File: src/rtl/clock_set_ctrl.sv
// clock_set_ctrl: time-setting controller for the HH-MM-SS display clock.
// Debounces the mode and increment keys, runs the RUN/SET_H/SET_M/SET_S
// mode FSM, edits the BCD time fields, drives the per-digit blink mask and
// issues a one-cycle load of the edited time into the time counter.
//
// Optional feature macro: SET_TIMEOUT_EN (edit inactivity timeout back to RUN).
//
// Ports:
//   clk, rst              system clock, synchronous active-high reset
//   key_mode, key_inc     raw active-low keys, asynchronous to clk
//   cur_hour/min/sec      live BCD time from the counter
//   set_hour/min/sec      edited BCD time
//   load                  one-cycle pulse, counter takes set_* this cycle
//   hold                  counter must not advance while high
//   blink_mask            per-display-position blank request
//   mode_state            0 RUN, 1 SET_H, 2 SET_M, 3 SET_S
//
// state | meaning
// RUN   | normal timekeeping, keys other than mode ignored
// SET_H | editing hours
// SET_M | editing minutes
// SET_S | editing seconds, next mode press loads the counter
module clock_set_ctrl #(
  parameter int DB_CYCLES      = 1000000,
  parameter int BLINK_CYCLES   = 20000000,
  parameter int TIMEOUT_CYCLES = 400000000
) (
  input  logic       clk,
  input  logic       rst,
  input  logic       key_mode,
  input  logic       key_inc,
  input  logic [7:0] cur_hour,
  input  logic [7:0] cur_min,
  input  logic [7:0] cur_sec,
  output logic [7:0] set_hour,
  output logic [7:0] set_min,
  output logic [7:0] set_sec,
  output logic       load,
  output logic       hold,
  output logic [7:0] blink_mask,
  output logic [1:0] mode_state
);

  typedef enum logic [1:0] {RUN = 2'd0, SET_H = 2'd1, SET_M = 2'd2, SET_S = 2'd3} state_t;

  localparam int DB_W = $clog2(DB_CYCLES);
  localparam int BL_W = $clog2(BLINK_CYCLES);

  // Key path, bit 0 = mode, bit 1 = inc. Levels are active-low, 1 = released.
  logic [1:0]      key_raw, sync1, sync2, db_lvl, db_prev, press;
  logic [DB_W-1:0] db_cnt [2];

  assign key_raw = {key_inc, key_mode};

  always_ff @(posedge clk) begin
    if (rst) begin
      sync1   <= 2'b11;
      sync2   <= 2'b11;
      db_lvl  <= 2'b11;
      db_prev <= 2'b11;
      for (int i = 0; i < 2; i++) db_cnt[i] <= '0;
    end else begin
      sync1   <= key_raw;
      sync2   <= sync1;
      db_prev <= db_lvl;
      for (int i = 0; i < 2; i++) begin
        if (sync2[i] == db_lvl[i]) begin
          db_cnt[i] <= '0;
        end else if (db_cnt[i] == DB_W'(DB_CYCLES - 1)) begin
          db_lvl[i] <= sync2[i];
          db_cnt[i] <= '0;
        end else begin
          db_cnt[i] <= db_cnt[i] + DB_W'(1);
        end
      end
    end
  end

  // Press = falling edge of the debounced level; release produces nothing.
  assign press = db_prev & ~db_lvl;

  logic mode_ev, inc_ev;
  assign mode_ev = press[0];
  assign inc_ev  = press[1];

  // BCD field step with wrap at lim; illegal captured values restart at 00.
  function automatic logic [7:0] bcd_inc(input logic [7:0] v, input logic [7:0] lim);
    if (v >= lim || v[3:0] > 4'd9) return 8'h00;
    else if (v[3:0] == 4'd9)       return {v[7:4] + 4'd1, 4'd0};
    else                           return {v[7:4], v[3:0] + 4'd1};
  endfunction

  state_t          state, state_nxt;
  logic [7:0]      hour_nxt, min_nxt, sec_nxt;
  logic            load_nxt;
  logic [BL_W-1:0] blink_cnt, blink_nxt;
  logic            phase, phase_nxt;

`ifdef SET_TIMEOUT_EN
  localparam int TO_W = $clog2(TIMEOUT_CYCLES);
  logic [TO_W-1:0] to_cnt, to_nxt;
`endif

  always_ff @(posedge clk) begin
    if (rst) begin
      state     <= RUN;
      set_hour  <= 8'h12;
      set_min   <= 8'h00;
      set_sec   <= 8'h00;
      load      <= 1'b0;
      blink_cnt <= '0;
      phase     <= 1'b0;
`ifdef SET_TIMEOUT_EN
      to_cnt    <= '0;
`endif
    end else begin
      state     <= state_nxt;
      set_hour  <= hour_nxt;
      set_min   <= min_nxt;
      set_sec   <= sec_nxt;
      load      <= load_nxt;
      blink_cnt <= blink_nxt;
      phase     <= phase_nxt;
`ifdef SET_TIMEOUT_EN
      to_cnt    <= to_nxt;
`endif
    end
  end

  always_comb begin
    state_nxt = state;
    hour_nxt  = set_hour;
    min_nxt   = set_min;
    sec_nxt   = set_sec;
    load_nxt  = 1'b0;
    blink_nxt = blink_cnt + BL_W'(1);
    phase_nxt = phase;

    // Mode is checked first so a simultaneous inc is discarded.
    case (state)
      RUN: begin
        if (mode_ev) begin
          state_nxt = SET_H;
          hour_nxt  = cur_hour;
          min_nxt   = cur_min;
          sec_nxt   = cur_sec;
        end
      end
      SET_H: begin
        if (mode_ev)     state_nxt = SET_M;
        else if (inc_ev) hour_nxt  = bcd_inc(set_hour, 8'h23);
      end
      SET_M: begin
        if (mode_ev)     state_nxt = SET_S;
        else if (inc_ev) min_nxt   = bcd_inc(set_min, 8'h59);
      end
      SET_S: begin
        if (mode_ev) begin
          state_nxt = RUN;
          load_nxt  = 1'b1;
        end else if (inc_ev) begin
          sec_nxt = bcd_inc(set_sec, 8'h59);
        end
      end
      default: state_nxt = RUN;
    endcase

`ifdef SET_TIMEOUT_EN
    to_nxt = '0;
    if (state != RUN && !mode_ev && !inc_ev) begin
      if (to_cnt == TO_W'(TIMEOUT_CYCLES - 1)) state_nxt = RUN;
      else                                     to_nxt    = to_cnt + TO_W'(1);
    end
`endif

    // Restart blinking on entry to an edit state so the field shows first.
    if (state_nxt != state && state_nxt != RUN) begin
      blink_nxt = '0;
      phase_nxt = 1'b0;
    end else if (blink_cnt == BL_W'(BLINK_CYCLES - 1)) begin
      blink_nxt = '0;
      phase_nxt = ~phase;
    end
  end

  assign mode_state = state;
  assign hold       = (state != RUN) | load;

  always_comb begin
    blink_mask = 8'h00;
    if (phase) begin
      case (state)
        SET_H:   blink_mask = 8'b1100_0000;
        SET_M:   blink_mask = 8'b0001_1000;
        SET_S:   blink_mask = 8'b0000_0011;
        default: blink_mask = 8'h00;
      endcase
    end
  end

endmodule

File: config.mk
export PLATFORM = ihp-sg13g2
export DESIGN_NAME = clock_set_ctrl
export DESIGN_NICKNAME = d
export VERILOG_FILES = /design/src/rtl/clock_set_ctrl.sv
export SDC_FILE = /design/constraint.sdc
export NUM_CORES = 1
export LEC_CHECK = 0
export BUFFER_PORTS_ARGS = -buffer_cell sg13g2_buf_4
export CAP_MARGIN = 20
export CORE_AREA = 18 18 232 129
export CTS_CLUSTER_DIAMETER = 30
export DETAILED_ROUTE_END_ITERATION = 8
export DIE_AREA = 0 0 250 147
export PLACE_DENSITY = 0.69
export SKIP_CTS_REPAIR_TIMING = 1
export SYNTH_ARGS = -nofsm -noshare
export SYNTH_HDL_FRONTEND = slang
export SYNTH_SLANG_ARGS = --single-unit
File: constraint.sdc
create_clock -name clk -period 2.3 [get_ports clk]
set_clock_uncertainty 0.05 [all_clocks]
set_input_delay 0.46 -clock clk [delete_from_list [all_inputs] [get_ports clk]]
set_output_delay 0.46 -clock clk [all_outputs]
set_load 0.01 [all_outputs]
==> metrics.txt, run 1 <==
run status finished with violations; failing checks max-fanout violations; most frequent cells after synthesis dfrbpq_1 (101), nor2_1 (79), nand2_1 (48); RSZ-0062 raised after global routing no; Hold Crit Endpoint sync2[0]$_SDFF_PP1_; power density cells 329 nW/um^2; Die H approximately 150 um; Worst Tran Pin Value approximately 0.38 ns; Overall Global Routing Usage 6.87%; vias per cell 5.74; routability cong. 0.534; die width 250 um; P_sw between 500 and 600 uW; Layout Nets ~820; Cell Rows 29; diode count 0; register area share after synthesis between 40 and 50%; Reg clk slew, reported paths 0.03 ns; First-pass DRT Iterations 4; Startpoint Class register; vias in the first global route 4793; initial antenna violation count 0; Clock Path Buffers 2; dpl cells 777; number of port buffers 61; core area 23400 um^2; combinational share of power 1.9%; flop-to-flop setup slack 0.52 ns; leading post-synthesis cells by cell area dfrbpq_1 (49%), nor2_1 (5.7%), xor2_1 (5.2%); Clk pwr share 39.6%; largest net degree at the start of global routing 17; Final Hold Violating Endpoints 0; yosys warns 1; CTS HTree Levels 4; critical path required time 2.43 ns; Fmax around 560 MHz; WP depth 6; post-synthesis cell type count 34; Hold Path Depth 1; max-fanout violation count 1; routed wl Metal4 around 420 um; most common cell in the netlist dfrbpq_1; Critical Path Max Stage Delay 0.36 ns; global route total overflow 0; Final setup viols 0; setup ws final 0.516 ns; mapped cell area 10100 um^2; Metal2 wire length 9130 um; Top delay family on crit path simple AND/OR/NAND/NOR gates; Pint 3450 uW; r2r worst-path depth 6; initial DRC count 251; critical path, cell by cell nand4_1, nor3_1, nand4_1, nand2b_1, buf_1, nor2_1; DRC 0; Layout Cells excl Fill 805; Critical Path Sink Type register; Avg Cell Area, Syn between 15 and 20 um^2; Starting Density between 40% and 50%; Pins Over Slew Limit 0; total of max-cap violations 0; Post-synth top flop dfrbpq_1; fin crit share 77.5%; first-pass GRT wire length 29800 um; highest-delay cell along the critical path nand4_1; CTS buffer count 17; DP HPWL ~15000 um; Boundary Pins 64; total number of vias 4621; sw frac 14.8%; area grow syn2layout 21.5%; Worst Path Max Fanout 8; worst vdd ir 4050 uV; crit-path most repeated cell nand4_1; total wire length after detailed routing 18600 um; share of post-route cells with drive strength above 1 10.6%; FF+latch count, synth 101; Cells after Synth approximately 640; min-delay src sync1[0]$_SDFF_PP1_; pre-CTS setup slack between 0.5 and 0.6 ns; Min-Delay Path Class register to register; worst-skew pair later-pin latency 0.30 ns; die area 36800 um^2; DR WL/cell 23.1 um; area leader, netlist dfrbpq_1; WS Path Type register to register; share of the synthesized area in the top cell type 48.9%; clock sink count a little over 100; Seq pwr share around 59%; Final Critical Period 1.78 ns; Buf/Inv on CP 1; setup TNS 0 ns; WL Metal3 9010 um; Root Buffer buf_8; FF-to-FF Start db_cnt[1][1]$_SDFF_PN0_; TAP cells 0; Leakage Power 0.759 uW; CTS tree done; R2R Path End db_cnt[1][12]$_SDFF_PN0_; Slew headroom 84.8%; critical path data arrival time 1.91 ns; ANT nets after route 0
layout make-up:
class	instances	area, um^2
fill	1310	11100
sequential	101	4950
multi-input combinational	468	4630
timing repair buffer	82	1040
clock buffer	17	749
tie	103	748
inverter	23	125
clock inverter	11	59.9
metal layers:
metal   vias up  GRT usage (%)  share of wire (%)
Metal5        -              0                  0
Metal4        0              0                2.3
Metal3      109           12.3                 49
Metal2     2053           15.5                 49
Metal1     2459              -                  -
power groups by stage:
stage	Combinational [uW]	Clock (uW)	Sequential (uW)
after global placement	74.3	0	2390
final	77.4	1610	2370
after CTS	75.2	1640	2370
after global routing	86.4	1700	2370
after detailed placement	74.8	0	2390
after floorplan	46.4	0	2390
cell usage in the layout, fill, tap and decap left out, types with 2 or more instances in the layout:
cell type	n
and3_1	11
nand2b_1	15
or2_1	11
nand4_1	23
nand2_1	48
dfrbpq_1	101
tielo	2
xor2_1	36
buf_4	61
nor3_1	21
inv_1	34
o21ai_1	32
xnor2_1	25
or3_1	4
nor4_1	12
and2_1	22
and4_1	5
nor2_2	2
buf_1	21
a22oi_1	14
tiehi	101
nor4_2	3
nand3_1	28
nand3b_1	3
a21oi_1	41
nor2b_1	19
a221oi_1	4
buf_16	16
a21o_1	7
nor2_1	79
kinds of logic after synthesis:
family,synth area share [%]
AO/OA/AOI/OAI,9.49
buffers and inverters,5.22
AND/OR/NAND/NOR,27.5
XOR/XNOR,8.75
flip-flops,48.9
other,0.143
metrics by stage:
stage	hold slack (ns)	utilization (%)	instance area, um^2	power [uW]
after detailed placement	0.223	49.1	11500	2470
after CTS	0.218	52.5	12300	4080
after floorplan	0.211	-	10900	2440
final	0.223	52.5	12300	4050
after global routing	0.203	52.5	12300	4160
after global placement	0.221	49.1	11500	2460
sequential cells by signal (all words and copies together) (netlist names):
register    flops
db_lvl          2
set_min         8
db_cnt         40
sync2           2
phase           1
mode_state      2
load            1
db_prev         2
sync1           2
set_hour        8
blink_cnt      25
set_sec         8
worst max path at each step:
stage	start	end	slack, ns
6_report	db_cnt[1][1]$_SDFF_PN0_	db_cnt[1][12]$_SDFF_PN0_	0.52
5_1_grt	db_cnt[1][1]$_SDFF_PN0_	db_cnt[1][8]$_SDFF_PN0_	0.33
4_1_cts	mode_state[1]$_SDFF_PP0_	blink_mask[4]	0.53
3_5_place_dp	db_cnt[1][0]$_SDFF_PN0_	db_cnt[1][11]$_SDFF_PN0_	0.55
3_3_place_gp	db_cnt[0][1]$_SDFF_PN0_	db_cnt[0][9]$_SDFF_PN0_	0.72
2_1_floorplan	blink_cnt[0]$_SDFF_PP0_	blink_cnt[21]$_SDFF_PP0_	1.01
(Power assumes the default switching activity.)
==> run 2: changes to the inputs <==
ABC_AREA = 1   (was default)
CORE_AREA = 18 18 221 123   (was 18 18 232 129)
DIE_AREA = 0 0 239 141   (was 0 0 250 147)
PLACE_DENSITY = 0.7   (was 0.69)
clock period = 1.65 ns   (was 2.3 ns; I/O delays follow)
==> run 2 against run 1 <==
Area after synthesis down 10%. The flow finishes with violations (max-fanout violations, negative setup slack). Hold slack lost 0.073 ns. Sequential share of layout area up 0.92 points. First-iteration DRC count increased by 13%. Highest routed layer is now Metal5. Critical path type unchanged. Largest power group unchanged. Sequential power up 39%.
==> metrics.txt, run 2 <==
worst-skew pair later-pin latency 0.30 ns (about the same); core area 20700 um^2 (-12%); clock sink count 101 (unchanged); Startpoint Class register; Boundary Pins 64 (unchanged); post-synthesis cell type count 30 (-12%); Buf/Inv on CP 0 (-1); Final Hold Violating Endpoints 0 (unchanged); Leakage Power 0.610 uW (-20%); yosys warns 1 (unchanged); Worst Tran Pin Value 0.284 ns (-0.0968 ns); CTS HTree Levels 4 (unchanged); pre-CTS setup slack -0.0640 ns (-0.618 ns); critical path data arrival time 1.86 ns (-0.05 ns); WL Metal3 7770 um (-14%); area grow syn2layout 32.5%; fin crit share 105% (+28 points); Die H 141 um (-4.1%); dpl cells 782 (+0.64%); First-pass DRT Iterations 4 (unchanged); most common cell in the netlist nor2_1; fillers 1084 (-17%); Top delay family on crit path simple AND/OR/NAND/NOR gates; leading cell type in the layout, fill and taps excluded tiehi; DP HPWL 13100 um (-9.6%); critical path, cell by cell nand2_2, nor2b_2, nand2_2, nor2b_2, nand2_2, nor3_2, nand2_2, nor3_2, nand2_2, nor4_2, nand2_2, nor3_2, nand2_2, a21oi_1; Layout Nets 854 (+3.6%); CTS buffer count 17 (unchanged); vias per cell 5.35 (-6.8%); Fmax 577 MHz (+2.9%); register area share after synthesis 54.4% (+5.5 points); FF+latch count, synth 101 (unchanged); max-fanout violation count 1 (unchanged); Worst Path Max Fanout 4 (-4); ANT nets after route 0 (unchanged); Critical Path Max Stage Delay 0.19 ns (-0.17 ns); total of max-cap violations 0 (unchanged); Avg Cell Area, Syn 15.3 um^2 (-3.7%); first-pass GRT wire length 26400 um (-12%); DRC 0 (unchanged); critical path required time 1.77 ns (-0.66 ns); die width 239 um (-4.4%); area leader, netlist dfrbpq_1; Hold Path Depth 2 (+1); Clock Path Buffers 2 (unchanged); Pins Over Slew Limit 0 (unchanged); DR WL/cell 20.3 um (-12%); failing checks max-fanout violations, negative setup slack; setup TNS -0.346 ns (-0.346 ns); Root Buffer buf_8; number of port buffers 61 (unchanged); Critical Path Sink Type register; Reg clk slew, reported paths 0.03 ns (about the same); CTS tree done; total number of vias 4466 (-3.4%); power density cells 466 nW/um^2 (+41%); initial antenna violation count 0 (unchanged); WS Path Type register to register; WP depth 14 (+8); Final setup viols 8 (+8); Cell Rows 27 (-6.9%); routability cong. 0.513 (-3.8%); RSZ-0062 raised after global routing yes; leading post-synthesis cells by cell area dfrbpq_1 (54%), nor2_1 (8.1%), nor3_1 (6.3%); Biggest register db_cnt; flop-to-flop setup slack -0.08 ns (-0.60 ns); total wire length after detailed routing 16900 um (-8.8%); Min-Delay Path Class input pin to register; r2r worst-path depth 14 (+8); routed wl Metal4 356 um (-15%); share of the synthesized area in the top cell type 54.4% (+5.5 points); most frequent cells after synthesis nor2_1 (102), dfrbpq_1 (101), inv_1 (82); Post-synth top flop dfrbpq_1; Final Critical Period 1.73 ns (-0.0503 ns); Metal2 wire length 8790 um (-3.7%); crit-path most repeated cell nand2_2; setup ws final -0.0833 ns (-0.600 ns); Layout Cells excl Fill 835 (+3.7%); Overall Global Routing Usage 6.58% (-0.29 points); Largest regs db_cnt x40, blink_cnt x25; share of post-route cells with drive strength above 1 17.5% (+6.9 points); most frequent cells in the layout tiehi (101), dfrbpq_1 (96), nor2_1 (93); TAP cells 0 (unchanged); highest-delay cell along the critical path dfrbpq_2; Cells after Synth 596 (-6.7%); Slew headroom 88.7% (+3.9 points); Largest register FFs 40 (unchanged); Min Hold Slack 0.150 ns (-0.0729 ns); diode count 0 (unchanged); mapped cell area 9100 um^2 (-10%); run status finished with violations; vias in the first global route 4473 (-6.7%); Power Total 5620 uW (+39%); worst vdd ir 17600 uV (+330%); initial DRC count 283 (+13%); die area 33700 um^2 (-8.3%); largest net degree at the start of global routing 17 (unchanged); Starting Density 44.0% (+0.76 points); global route total overflow 0 (unchanged)
## run 2: worst paths after layout
path | startpoint | to
hold reg to reg | blink_cnt[0]$_SDFF_PP0_ | blink_cnt[0]$_SDFF_PP0_
setup / recovery | db_cnt[1][0]$_SDFF_PN0_ | db_cnt[1][19]$_SDFF_PN0_
hold / removal | key_mode | sync1[0]$_SDFF_PP1_
setup reg to reg | db_cnt[1][0]$_SDFF_PN0_ | db_cnt[1][19]$_SDFF_PN0_
## run 2: cell families (layout without fill, tap and decap cells)
logic type	count (synthesis)	after routing	share of synthesized area, %
simple gates	310	310	29.6
xor+xnor	7	7	1.12
other cells	2	103	0.160
buf+inv	98	236	6.20
compound gates	78	78	8.52
flops	101	101	54.4
## run 2: worst reg2reg max path, stage by stage, from the launching register on
cell	delay, ns
dfrbpq_2	0.19
nand2_2	0.06
nor2b_2	0.07
nand2_2	0.06
nor2b_2	0.08
nand2_2	0.07
nor3_2	0.12
nand2_2	0.08
nor3_2	0.14
nand2_2	0.09
nor4_2	0.17
nand2_2	0.12
nor3_2	0.17
nand2_2	0.09
a21oi_1	0.06
## run 2: final cells by class
class	instances	area [um^2]	area share, %
Clock inverter	11	59.9	0.497
Clock buffer	17	749	6.22
Inverter	82	452	3.75
Sequential cell	101	4960	41.1
Multi-Input combinational cell	395	3710	30.8
Timing Repair Buffer	126	1370	11.4
Tie cell	103	748	6.20
## run 2: where the power goes
part / internal [uW] / switching, uW
clock network: 1470 / 735
logic: 43.1 / 65.0
registers: 3300 / 4.06
total: 4810 / 805
## run 2: layer usage
| metal | GRT usage [%] | up-vias | part of all wire (%) |
|---|---|---|---|
| Metal5 | 0 | - | 0.030 |
| Metal4 | 0 | 2 | 2.1 |
| Metal1 | - | 2397 | - |
| Metal3 | 11.3 | 85 | 46 |
| Metal2 | 15.5 | 1982 | 52 |
## run 2: metrics by stage
step           utilization [%]  cell area (um^2)
2_1_floorplan                -              9830
3_3_place_gp              52.7             10900
3_5_place_dp              52.7             10900
4_1_cts                   56.6             11700
5_1_grt                   58.3             12000
6_report                  58.3             12000
